[src/rtl/div_seq.sv]
// Radix-2 restoring divide sequencer for DIV/DIVU (quotient->LO, remainder->HI).
// Optional DIV_ZERO_FAST_EN: a zero divisor skips the iteration and goes straight to FIX.
module div_seq #(
  parameter int WIDTH = 32
) (
  input  logic             clk,
  input  logic             resetn,
  input  logic             start,
  input  logic             is_signed,
  input  logic             cancel,
  input  logic [WIDTH-1:0] dividend,
  input  logic [WIDTH-1:0] divisor,
  output logic             busy,
  output logic             done,
  output logic [WIDTH-1:0] quo,
  output logic [WIDTH-1:0] rem
);

  localparam int CW = $clog2(WIDTH) + 1;
  localparam logic [WIDTH-1:0] ONE = WIDTH'(1);
  localparam logic [CW-1:0] CNT_INIT = CW'(WIDTH);
  localparam logic [CW-1:0] CNT_ONE = CW'(1);

`ifdef DIV_ZERO_FAST_EN
  localparam bit FAST_ZERO = 1'b1;
`else
  localparam bit FAST_ZERO = 1'b0;
`endif

  typedef enum logic [1:0] {
    IDLE,
    CALC,
    FIX,
    DONE
  } state_t;

  state_t           state_q;
  logic [CW-1:0]    cnt_q;
  logic [WIDTH-1:0] prem_q;
  logic [WIDTH-1:0] dvd_q;
  logic [WIDTH-1:0] dvs_q;
  logic             qneg_q;
  logic             rneg_q;
  logic             done_q;
  logic [WIDTH-1:0] quo_q;
  logic [WIDTH-1:0] rem_q;

  logic             accept;
  logic             a_neg;
  logic             b_neg;
  logic [WIDTH-1:0] a_mag;
  logic [WIDTH-1:0] b_mag;
  logic [WIDTH:0]   shift;
  logic [WIDTH:0]   diff;
  logic             ge;

  function automatic logic [WIDTH-1:0] neg(
    input logic [WIDTH-1:0] x
  );
    return ~x + ONE;
  endfunction

  assign accept = start & ~cancel &
                  ((state_q == IDLE) | (state_q == DONE));

  assign a_neg = is_signed & dividend[WIDTH-1];
  assign b_neg = is_signed & divisor[WIDTH-1];
  // -2^(W-1) negates to itself, read as an unsigned magnitude
  assign a_mag = a_neg ? neg(dividend) : dividend;
  assign b_mag = b_neg ? neg(divisor) : divisor;

  assign shift = {prem_q, dvd_q[WIDTH-1]};
  assign diff  = shift - {1'b0, dvs_q};
  assign ge    = (shift >= {1'b0, dvs_q});

  assign busy = (state_q == CALC) | (state_q == FIX) |
                (start & (state_q == IDLE) & ~cancel);
  assign done = done_q;
  assign quo  = quo_q;
  assign rem  = rem_q;

  always_ff @(posedge clk or negedge resetn) begin
    if (!resetn) begin
      state_q <= IDLE;
      cnt_q   <= '0;
      prem_q  <= '0;
      dvd_q   <= '0;
      dvs_q   <= '0;
      qneg_q  <= 1'b0;
      rneg_q  <= 1'b0;
      done_q  <= 1'b0;
      quo_q   <= '0;
      rem_q   <= '0;
    end else begin
      done_q <= 1'b0;
      if (cancel) begin
        state_q <= IDLE;
        cnt_q   <= '0;
      end else begin
        unique case (state_q)
          IDLE, DONE: begin
            if (accept) begin
              dvs_q  <= b_mag;
              qneg_q <= a_neg ^ b_neg;
              rneg_q <= a_neg;
              if (FAST_ZERO && (divisor == '0)) begin
                prem_q  <= a_mag;
                dvd_q   <= '1;
                cnt_q   <= '0;
                state_q <= FIX;
              end else begin
                prem_q  <= '0;
                dvd_q   <= a_mag;
                cnt_q   <= CNT_INIT;
                state_q <= CALC;
              end
            end else begin
              state_q <= IDLE;
            end
          end
          CALC: begin
            prem_q <= ge ? diff[WIDTH-1:0] : shift[WIDTH-1:0];
            dvd_q  <= {dvd_q[WIDTH-2:0], ge};
            cnt_q  <= cnt_q - CNT_ONE;
            if (cnt_q == CNT_ONE) begin
              state_q <= FIX;
            end
          end
          FIX: begin
            quo_q   <= qneg_q ? neg(dvd_q) : dvd_q;
            rem_q   <= rneg_q ? neg(prem_q) : prem_q;
            done_q  <= 1'b1;
            state_q <= DONE;
          end
          default: begin
            state_q <= IDLE;
          end
        endcase
      end
    end
  end

endmodule
[config.mk]
export PLATFORM = ihp-sg13g2
export DESIGN_NAME = div_seq
export DESIGN_NICKNAME = d
export VERILOG_FILES = /design/src/rtl/div_seq.sv
export SDC_FILE = /design/constraint.sdc
export NUM_CORES = 1
export LEC_CHECK = 0
export BUFFER_PORTS_ARGS = -buffer_cell sg13g2_buf_2
export CAP_MARGIN = 20
export CORE_ASPECT_RATIO = 1.1
export CORE_MARGIN = 20
export CORE_UTILIZATION = 30
export CTS_CLUSTER_DIAMETER = 100
export DETAILED_ROUTE_END_ITERATION = 16
export RECOVER_POWER = 25
export SETUP_SLACK_MARGIN = 0.2
export SLEW_MARGIN = 20
export SYNTH_ARGS = -nofsm -noshare
export SYNTH_HDL_FRONTEND = slang
export SYNTH_SLANG_ARGS = --single-unit
[constraint.sdc]
create_clock -name clk -period 2.37 [get_ports clk]
set_input_delay 0.1185 -clock clk [delete_from_list [all_inputs] [get_ports clk]]
set_output_delay 0.1185 -clock clk [all_outputs]
set_load 0.03 [all_outputs]
Word level (Yosys, flattened, before mapping)
Index checks and enable logic that the tools add are counted. Widths: inputs -> output; s select.

Register bits: 171. Latch bits: 0. Memory bits (writable): 0. Bits in read-only memories: 0. Bits of input ports: 69. Output and inout bits: 66. Logic and storage cells: 65. Memories: 0.

$add $sub $neg: 6. Multiply operators: 0. Divide/modulo/power cells: 0. Order comparisons: 1. Equality and inequality tests: 7. Shift operators: 0. Multiplexer cells: 18. Bitwise operators: 15. Reductions and logical operators: 8.

Operators by type and width (count): $mux 32 (7); $add 32x1->32 const B (4); $not 32->32 (4); $pmux 32 s2 (2); $ge 33x32->1 (1); $sub 32x32->32 (1); $mux 6 (2); $pmux 6 s2 (1); $and 1x1->1 (6); $eq 6x1->1 const B (1); $pmux 2 s3 (1); $reduce_and 3->1 (2); $sub 6x1->6 const B (1); $eq 2x2->1 const B (2); $mux 2 (2); $reduce_and 2->1 (2); $mux 1 (3); $ne 3x2->1 const B (1); $ne 3x3->1 const B (1); $or 1x1->1 (3); $reduce_bool 3->1 (1); $eq 2x1->1 const B (1); $logic_not 2->1 (1); $ne 2x2->1 const B (1); other kinds (4) (4).

Logic depth before layout (Yosys ltp)
Gate-level depths: netlist of run 1.

Depth in word-level cells: 6. Depth in mapped cells: 15. Mapped depth without buffers: 11.

Least setup slack after synthesis of run 1
No wires, ideal clock.

Path kind: reg-to-reg. Start point: reg prem_q[0]. End point: reg rem_q[31] (netlist: rem[31]). Setup time: 126 ps. Arrival: 1923 ps. Required time: 2244 ps. Slack: 321 ps. Stages on the path, launching flop included: 13. Path buffers: 1. Clock period less this slack: 2049 ps. Cell sequence: dfrbpq_1 -> buf_16 -> or3_2 -> or4_2 -> nor3_2 -> and4_2 -> nand4_1 -> nor4_2 -> and3_2 -> nand3_1 -> o21ai_1 -> xnor2_1 -> o21ai_1.

Cells in the longest elaborated chain, start to end: 3.

Ends and longest elaborated chain: start: declaration (RTL line 39) `logic [WIDTH-1:0] prem_q;`; start signal: assignment (RTL line 107) `prem_q <= a_mag;`; start signal: assignment (RTL line 122) `prem_q <= ge ? diff[WIDTH-1:0] : shift[WIDTH-1:0];`; $not 32->32 (RTL line 60) `return ~x + ONE;`; $add 32x1->32 (RTL line 60); $mux 32 (RTL line 131) `rem_q <= rneg_q ? neg(prem_q) : prem_q;`; end signal: assignment (RTL line 131); end: declaration (RTL line 46) `logic [WIDTH-1:0] rem_q;`.

Every way passes these cells. A chain may end at the register's enable or synchronous reset.

Worst setup path in the final report of run 1
Start point: reg dvs_q[9]. End point: reg prem_q[31].

Cells in the longest elaborated chain, start to end: 3. Elaborated cells on any way between the ends: 4. Those cells by class: add/sub (1); order compare (1); mux (2).

Ends and longest elaborated chain: start: declaration (RTL line 41) `logic [WIDTH-1:0] dvs_q;`; start signal: assignment (RTL line 103) `dvs_q <= b_mag;`; $sub 32x32->32 / $ge 33x32->1 (equally long branches) (RTL line 73, 74); $mux 32 * (RTL line 122); $pmux 32 s2 * (RTL line 100) `unique case (state_q)`.

Every way passes the cells marked *; elsewhere a longest branch is shown, timed or not.

==> run metrics, run 1 <==
post-route insts no fill 1815; # fillers 4499; Skew-Pair Late Insertion Delay 0.38 ns; starting density of the core between 30% and 40%; fmax around 0.42 GHz; post-route ant nets 0; crit path max fanout 7; WL final 50000 um; Hold Path Class input port to flop; Die ar. 94300 um^2; required time worst endpoint approximately 2.6 ns; Critical Path End Type flop; drt pass-1 iters 4; Global Route Usage Sum 6.71%; Mapped Nets around 1.6k; failing checks max-fanout violations, negative setup slack; ys flop type dfrbpq_1; unrepaired setup endpoints after global routing true; Synth top area share around two fifths; Worst EP arrival 2.62 ns; Netlist cell types 41; Placer Congestion 0.494; mean number of vias per cell ~6.3; Commonest cells post-synth o21ai_1 (231), nand2_1 (216), dfrbpq_1 (171); grt total ovfl 0; Post-DP Area 22400 um^2; Yosys warnings 1; WL/cell 27.5 um; pin count of the biggest net entering global routing 17; Ports about 140; post-synthesis sequential area ratio about two fifths; status complete, but fails checks; port bufs roughly 130; Post-route DRC 0; Root Driver buf_8; Metal4 WL around 2300 um; Tap Count 0; DP HPWL slightly below 40000 um; Clk pwr share 21.9%; CTS tree built; placed insts approximately 1.7k; final hold violations 0; share of cells above drive strength 1 roughly an eighth; combinational power share 34.0%; Cell Pwr Density 546 nW/um^2; minimum clock period 2.38 ns; Rows 73; Worst Path Buf+Inv 7; Synth Register Bits 171; Sw Ratio 33.1%; P_int just over 9000 uW; P&R area growth vs syn 18.9%; Synth area leader dfrbpq_1; total power 13900 uW; fin area 25400 um^2; Clock transition at path regs 0.03 ns; VDD IR max 0.0164 V; Die W 295 um; Top delay family on crit path compound AO/OA/AOI/OAI gates; Slew Limit Fails 0; vias in the first global route 10.9k; first-pass GRT wire length 74700 um; final worst slack -0.00987 ns; Mapped Avg Cell Area 14.4 um^2; Setup crit start kind flop; Ant. Diodes 0; initial DRC count 807; Sw Pwr 4590 uW; slowest stage delay, CP about 0.24 ns; Final setup viols 1; cell mode on critical path buf_1; clock skew between 0.008 and 0.009 ns; CTS Buf Count between 40 and 50; Critical-path top delay cell or4_1; crit-path cells nor2b_1, or4_1, or4_1, a21oi_2, o21ai_1, o21ai_1, buf_1, buf_1, buf_1, buf_1, buf_1, buf_1, buf_2, nand2_2, o21ai_1, xnor2_1, a21oi_1, o21ai_1; Max transition margin between 70% and 80%; core area 70100 um^2; Leak between 2 and 3 uW; clock sinks 171; main area contributors after synthesis dfrbpq_1 (39%), o21ai_1 (9.8%), nand2_1 (7.3%); mapped cell area around 21000 um^2; Worst Tran Pin Value 0.514 ns; H-tree depth 5; vias post-DR 11.4k; Min Hold Slack 0.0235 ns; Syn Inst Count 1486; sequential power share between 40 and 50%; period utilisation layout 100%; wire length on Metal2 26500 um; Die H 320 um; maxcap violations 0; WL Metal3 about 21000 um; initial antenna violation count 0; Setup CP Type flop to flop; Final Util 36.3%; nets 1875; max-fanout violation count 1; most common cell in the netlist o21ai_1; clk buf depth 3
kinds of logic after synthesis:
group	Yosys count	synth area share, %
compound gates	371	16.6
mux	10	0.857
buf+inv	189	8.45
simple gates	575	23.4
flops	171	39.2
xor+xnor	170	11.5
repair_timing:
item / CTS / global route
setup buffers: 18 / 41
resized for setup: 14 / 74
pin swaps: 15 / 63
hold endpoints to repair: 33 / 0
endpoints found under the setup margin: 33 / 44
hold buffers: 33 / 0
registers in the layout (all words and copies together), names as in the netlist:
name	flops
quo	32
rneg_q	1
done	1
dvd_q	32
qneg_q	1
dvs_q	32
state_q	2
rem	32
prem_q	32
cnt_q	6
routing by layer:
layer | GRT usage [%] | vias up | part of all wire (%)
Metal2 | 17.0 | 5271 | 53
Metal4 | 0.0766 | 0 | 4.6
Metal5 | 0 | - | 0
Metal1 | - | 5772 | -
Metal3 | 10.4 | 393 | 42
power groups by stage:
stage / Combinational (uW) / Clock (uW) / Sequential [uW]
after floorplan: 2850 / 0 / 6350
after global placement: 4450 / 0 / 6120
after detailed placement: 4520 / 0 / 6150
after CTS: 4610 / 3060 / 6130
after global routing: 5190 / 3200 / 6230
final: 4710 / 3040 / 6120
cell type report:
type                            instances  area [um^2]  area share (%)
Multi-Input combinational cell       1126        11400            44.8
Sequential cell                       171         8400            33.0
Timing Repair Buffer                  388         3690            14.5
Clock buffer                           49         1500            5.92
Inverter                               70          383            1.51
Clock inverter                         11         59.9           0.236
cells in the final DEF (no fill, tap or decap), types with 11 or more instances in the layout:
master	synthesis	layout
buf_1	70	254
buf_8	23	36
inv_1	69	80
xor2_1	65	65
a21o_1	22	21
nand3_1	21	21
nor2_2	0	17
dfrbpq_2	0	11
nor2_1	98	81
dfrbpq_1	171	160
buf_2	12	86
nor3_1	39	32
nand2_1	216	214
o21ai_1	231	231
or4_1	12	12
a221oi_1	14	14
or2_1	15	15
nor4_1	19	15
or3_1	12	12
nand2b_1	45	45
xnor2_1	105	105
buf_16	2	25
a21oi_1	94	92
nand4_1	16	16
nor2b_1	40	36
dlygate4sd3_1	0	33
tightest hold or removal path, cell delays in order:
cell and delay, ns:
buf_2 0.09, xor2_1 0.09, o21ai_1 0.06
path summary, 6_finish.rpt:
kind / endpoint / cells after the start / start / slack, ns
setup / recovery: prem_q[31] / 18 / dvs_q[9] / -0.01
hold / removal: dvs_q[9] / 3 / divisor[9] / 0.02
setup reg to reg: prem_q[31] / 18 / dvs_q[9] / -0.01
hold reg to reg: quo[16] / 2 / quo[16] / 0.28
max in group asynchronous: quo[18] / 6 / resetn / 0.97
min in group asynchronous: dvs_q[11] / 2 / resetn / 0.47
stage by stage:
stage / TNS, ns / setup WS (ns)
final: -0.00987 / -0.00987
after global placement: 0 / 0.101
after global routing: -0.521 / -0.157
after CTS: 0 / 0.172
after detailed placement: 0 / 0.00120
after floorplan: 0 / 0.321
Note: power is estimated with default switching activity, not from simulation.
==> run 2, diff against run 1 <==
Clock period 2.37 ns to 2.5 ns, I/O delays scaled along.
==> run 2 against run 1 <==
The run ends with max-fanout violations unresolved; sequential share of layout area rose by 1.2 points; die area stayed put; design area shrank 3.6%; first-iteration DRC count is 21% lower; non-clock buffer count down 54; sequential cell count did not move; global-route usage shrank 0.15 points.
==> run metrics, run 2 (synthesis results as in run 1) <==
Cell Pwr Density 529 nW/um^2; period utilisation layout 88.1%; mean number of vias per cell about 6.2; Setup crit start kind flop; Hold Crit Endpoint dvs_q[2]; Die W 295 um; starting density of the core 30.5%; # fillers 4547; clock skew roughly 0.0068 ns; worst reg2reg path depth 13; CTS Buf Count between 40 and 50; Post-Place Worst Slack around 0.20 ns; vias in the first global route 10.6k; share of cells above drive strength 1 12.6%; Critical-path top delay cell or4_1; Worst Hold Launch divisor[2]; flop2flop setup slack 0.30 ns; Leak about 3.0 uW; status complete, but fails checks; initial antenna violation count 0; Hold Path Class input port to flop; failing checks max-fanout violations; Global Route Usage Sum 6.56%; Die ar. 94300 um^2; CTS tree built; P&R area growth vs syn 14.6%; initial DRC count 634; core area ~70000 um^2; nets 1821; clk buf depth 3; placed insts 1647; slowest stage delay, CP 0.29 ns; unrepaired setup endpoints after global routing true; WL/cell around 28 um; port bufs 134; Top delay family on crit path simple AND/OR/NAND/NOR gates; maxcap violations 0; Placer Congestion roughly 0.49; worst flop-to-flop path startpoint prem_q[14]; final hold violations 0; Clock transition at path regs 0.03 ns; WL final 48600 um; clock sinks 171; max-fanout violation count 1; required time worst endpoint around 2.8 ns; minimum clock period 2.20 ns; fmax 0.454 GHz; Skew-Pair Late Insertion Delay 0.38 ns; post-route insts no fill 1761; pin count of the biggest net entering global routing 17; Slew Limit Fails 0; fin area 24500 um^2; first-pass GRT wire length 72700 um; Rows 73; DP HPWL 38700 um; vias post-DR 11.0k; drt pass-1 iters 4; crit path max fanout 8; hold path depth 3; Post-route DRC 0; most frequent cells in the layout o21ai_1 (231), nand2_1 (216), dfrbpq_1 (166); Worst Tran Pin Value 0.445 ns; Setup CP Type flop to flop; most common cell after layout, fill and taps aside o21ai_1; Worst EP arrival 2.45 ns; Critical Path End Type flop; Final Util 35.0%; crit-path cells xnor2_1, nand4_1, or4_1, nor3_2, nor4_1, o21ai_1, a221oi_1, or4_1, buf_4, buf_1, nand2b_1, xor2_1, o21ai_1; final worst slack 0.298 ns; Max transition margin between 80 and 90%; setup_tns 0 ns; H-tree depth 5; Ant. Diodes 0; Post-DP Area roughly 22000 um^2; post-route ant nets 0; Die H 320 um; reg-to-reg critical path endpoint prem_q[10]; VDD IR max 0.0226 V; Final setup viols 0; Tap Count 0; Ports 135; grt total ovfl 0; Root Driver buf_8; Crit. Startpoint prem_q[14]; Worst Path Buf+Inv 2
-- run 2: cell type report --
type                       instances  area, um^2  area share [%]
sequential                       171        8390            34.2
clock inverter                    11        59.9           0.244
multi-input combinational       1126       11200            45.8
inverter                          70         385            1.57
timing repair buffer             334        2940            12.0
clock buffer                      49        1500            6.14
-- run 2: how the worst max path moves through the flow --
stage	end	depth (start not counted)
floorplan	rem[31]	12
global placement	dvs_q[31]	12
detailed placement	dvd_q[31]	11
CTS	prem_q[8]	13
global route	prem_q[27]	12
finish	prem_q[10]	13
-- run 2: worst reg2reg max path: stages (launching register included) --
cell      delay (ns)
dfrbpq_1        0.24
xnor2_1         0.12
nand4_1         0.21
or4_1           0.29
nor3_2          0.14
nor4_1          0.07
o21ai_1         0.15
a221oi_1        0.11
or4_1           0.23
buf_4           0.12
buf_1           0.10
nand2b_1        0.10
xor2_1          0.11
o21ai_1         0.08
-- run 2: repair_timing --
item	4_1_cts	5_1_grt
setup endpoints to repair	0	37
gates resized for setup	0	21
hold buffers	25	0
setup buffers	0	29
endpoints found under the hold margin	25	0
-- run 2: routing by layer --
layer	GRT usage, %	up-vias	wire [um]
Metal2	16.4	5022	25700
Metal5	0	-	0
Metal1	-	5658	-
Metal4	0.0496	0	1860
Metal3	10.3	324	21000
-- run 2: through the flow --
stage	total power (uW)	hold slack (ns)
5_1_grt	13700	0.00512
6_report	13000	0.0160
3_5_place_dp	10100	0.275
4_1_cts	13000	0.000779
2_1_floorplan	8720	0.222
3_3_place_gp	9980	0.273
-- run 2: power breakdown --
part	internal [uW]	switching (uW)	total [uW]
Clock	1910	944	2860
Combinational	1660	2590	4250
Sequential	5180	660	5840
Total	8760	4200	13000
==> run 3, diff against run 2 <==
Settings changed: MAX_ROUTING_LAYER set to Metal4, PLACE_DENSITY_LB_ADDON set to 0.1.
==> run 3 against run 2 <==
The run still ends with max-fanout violations unresolved; largest cell class unchanged; die area unchanged; non-clock buffer count grew 32; hold slack improved by 0.011 ns; largest power group unchanged; combinational power is 1% higher; utilization grew 0.31 points; routed wire length is 8.4% higher; power rose by 0.40%; setup slack got worse by 0.053 ns; global-route usage grew 3.4 points; critical path depth up 12.
==> run metrics, run 3 (synthesis results as in run 1) <==
first-pass GRT wire length 78900 um; Die ar. ~94000 um^2; vias in the first global route 11.2k; Ports 135; fmax roughly 0.44 GHz; mean number of vias per cell 6.10; required time worst endpoint 2.75 ns; Stages on worst setup path 25; initial DRC count 419; worst flop-to-flop path startpoint prem_q[1]; P_int between 8000 and 9000 uW; final worst slack around 0.24 ns; Crit. Startpoint divisor[3]; unrepaired setup endpoints after global routing true; clock skew 0.00998 ns; fin area 24700 um^2; port bufs ~130; setup_tns 0 ns; maxcap violations 0; Post-Place Worst Slack approximately 0.098 ns; Tap Count 0; Max transition margin about 80%; final hold violations 0; P&R area growth vs syn 15.6%; Worst Path Buf+Inv 20; nets 1853; WL/cell 29.4 um; reg-to-reg critical path endpoint rem[31]; most frequent cells in the layout buf_1 (246), o21ai_1 (231), nand2_1 (215); Top delay family on crit path buffers and inverters; slowest stage delay, CP 0.36 ns; Critical Path End Type flop; max-fanout violation count 1; combinational power share 33.1%; Leak 2.93 uW; grt total ovfl 0; Global Route Usage Sum 9.99%; Die H 320 um; Worst EP arrival roughly 2.5 ns; pin count of the biggest net entering global routing 17; clk buf depth 3; Worst Tran Pin Value around 0.5 ns; clock sinks 171; sequential power share 44.6%; Clk pwr share about 22%; Post-DP Area between 20000 and 25000 um^2; starting density of the core 30.5%; Die W 295 um; flop2flop setup slack 0.29 ns; post-route ant nets 0; failing checks max-fanout violations; Root Driver buf_8; Min Hold Slack 0.0265 ns; period utilisation layout approximately 90%; Sw Pwr 4290 uW; DP HPWL 41800 um; Final setup viols 0; H-tree depth 5; Skew-Pair Late Insertion Delay 0.38 ns; crit path max fanout 4; most common cell after layout, fill and taps aside buf_1; Sw Ratio 33.0%; Placer Congestion around 0.6; Setup CP Type input port to flop; cell mode on critical path buf_1; Ant. Diodes 0; Post-route DRC 0; Critical Path End dvs_q[7]; CTS Buf Count 49; status complete, but fails checks; Setup crit start kind input port; core area 70100 um^2; worst reg2reg path depth 12; Critical-path top delay cell dlygate4sd3_1; share of cells above drive strength 1 9.76%; WL final 52700 um; VDD IR max 0.0133 V; Slew Limit Fails 0; Hold Path Class input port to flop; initial antenna violation count 0; drt pass-1 iters 4; Cell Pwr Density between 500 and 600 nW/um^2; CTS tree built; Clock transition at path regs around 0.03 ns; minimum clock period 2.26 ns; Rows 73; vias post-DR 10.9k
-- run 3: worst min-delay path by stage --
stage	depth (start not counted)	slack, ns	endpoint	start
after floorplan	0	0.22	cnt_q[0]	resetn
after global placement	2	0.27	quo[4]	quo[4]
after detailed placement	2	0.27	quo[4]	quo[4]
after CTS	3	0.005	dvd_q[31]	dividend[31]
after global routing	3	0.01	dvd_q[31]	dividend[31]
final	3	0.03	dvs_q[15]	divisor[15]
-- run 3: cell type report --
| cell class | instances | area, um^2 |
|---|---|---|
| inverter | 70 | 385 |
| clock inverter | 11 | 59.9 |
| sequential | 171 | 8390 |
| clock buffer | 49 | 1500 |
| multi-input combinational | 1126 | 11300 |
| fill | 4682 | 45300 |
| timing repair buffer | 366 | 3120 |
-- run 3: worst register-to-register path: stages (launching register included) --
cell and delay (ns):
dfrbpq_2 0.20, or3_2 0.18, or4_2 0.26, nor3_2 0.13, and4_2 0.24, nand4_1 0.11
buf_4 0.12, nor4_2 0.17, and3_2 0.20, nand3_1 0.13, o21ai_1 0.15, xnor2_1 0.11
o21ai_1 0.08
-- run 3: through the flow --
stage / total power (uW) / instances / utilization (%)
after CTS: 13200 / 1750 / 34.8
after detailed placement: 10200 / 1658 / 31.9
after global placement: 10200 / 1658 / 31.9
after global routing: 13800 / 1793 / 35.3
after floorplan: 8720 / 1486 / -
final: 13000 / 1793 / 35.3
-- run 3: power by group through the flow --
stage	Sequential, uW	Combinational (uW)	Clock, uW
3_5_place_dp	5870	4300	0
4_1_cts	5840	4380	2940
5_1_grt	5930	4830	3070
2_1_floorplan	6020	2700	0
3_3_place_gp	5860	4310	0
6_report	5810	4300	2900
-- run 3: layer usage --
| layer | vias to the layer above | track usage [%] | wire (um) |
|---|---|---|---|
| Metal5 | - | - | 0 |
| Metal4 | 0 | 0.108 | 1080 |
| Metal1 | 5714 | - | - |
| Metal3 | 152 | 12.1 | 24000 |
| Metal2 | 5076 | 17.3 | 27500 |
-- run 3: timing repair --
item / 4_1_cts / 5_1_grt
endpoints found under the setup margin: 29 / 41
endpoints found under the hold margin: 27 / 1
resized for setup: 3 / 27
pin swaps: 4 / 30
hold buffers: 26 / 1
setup buffers: 6 / 42
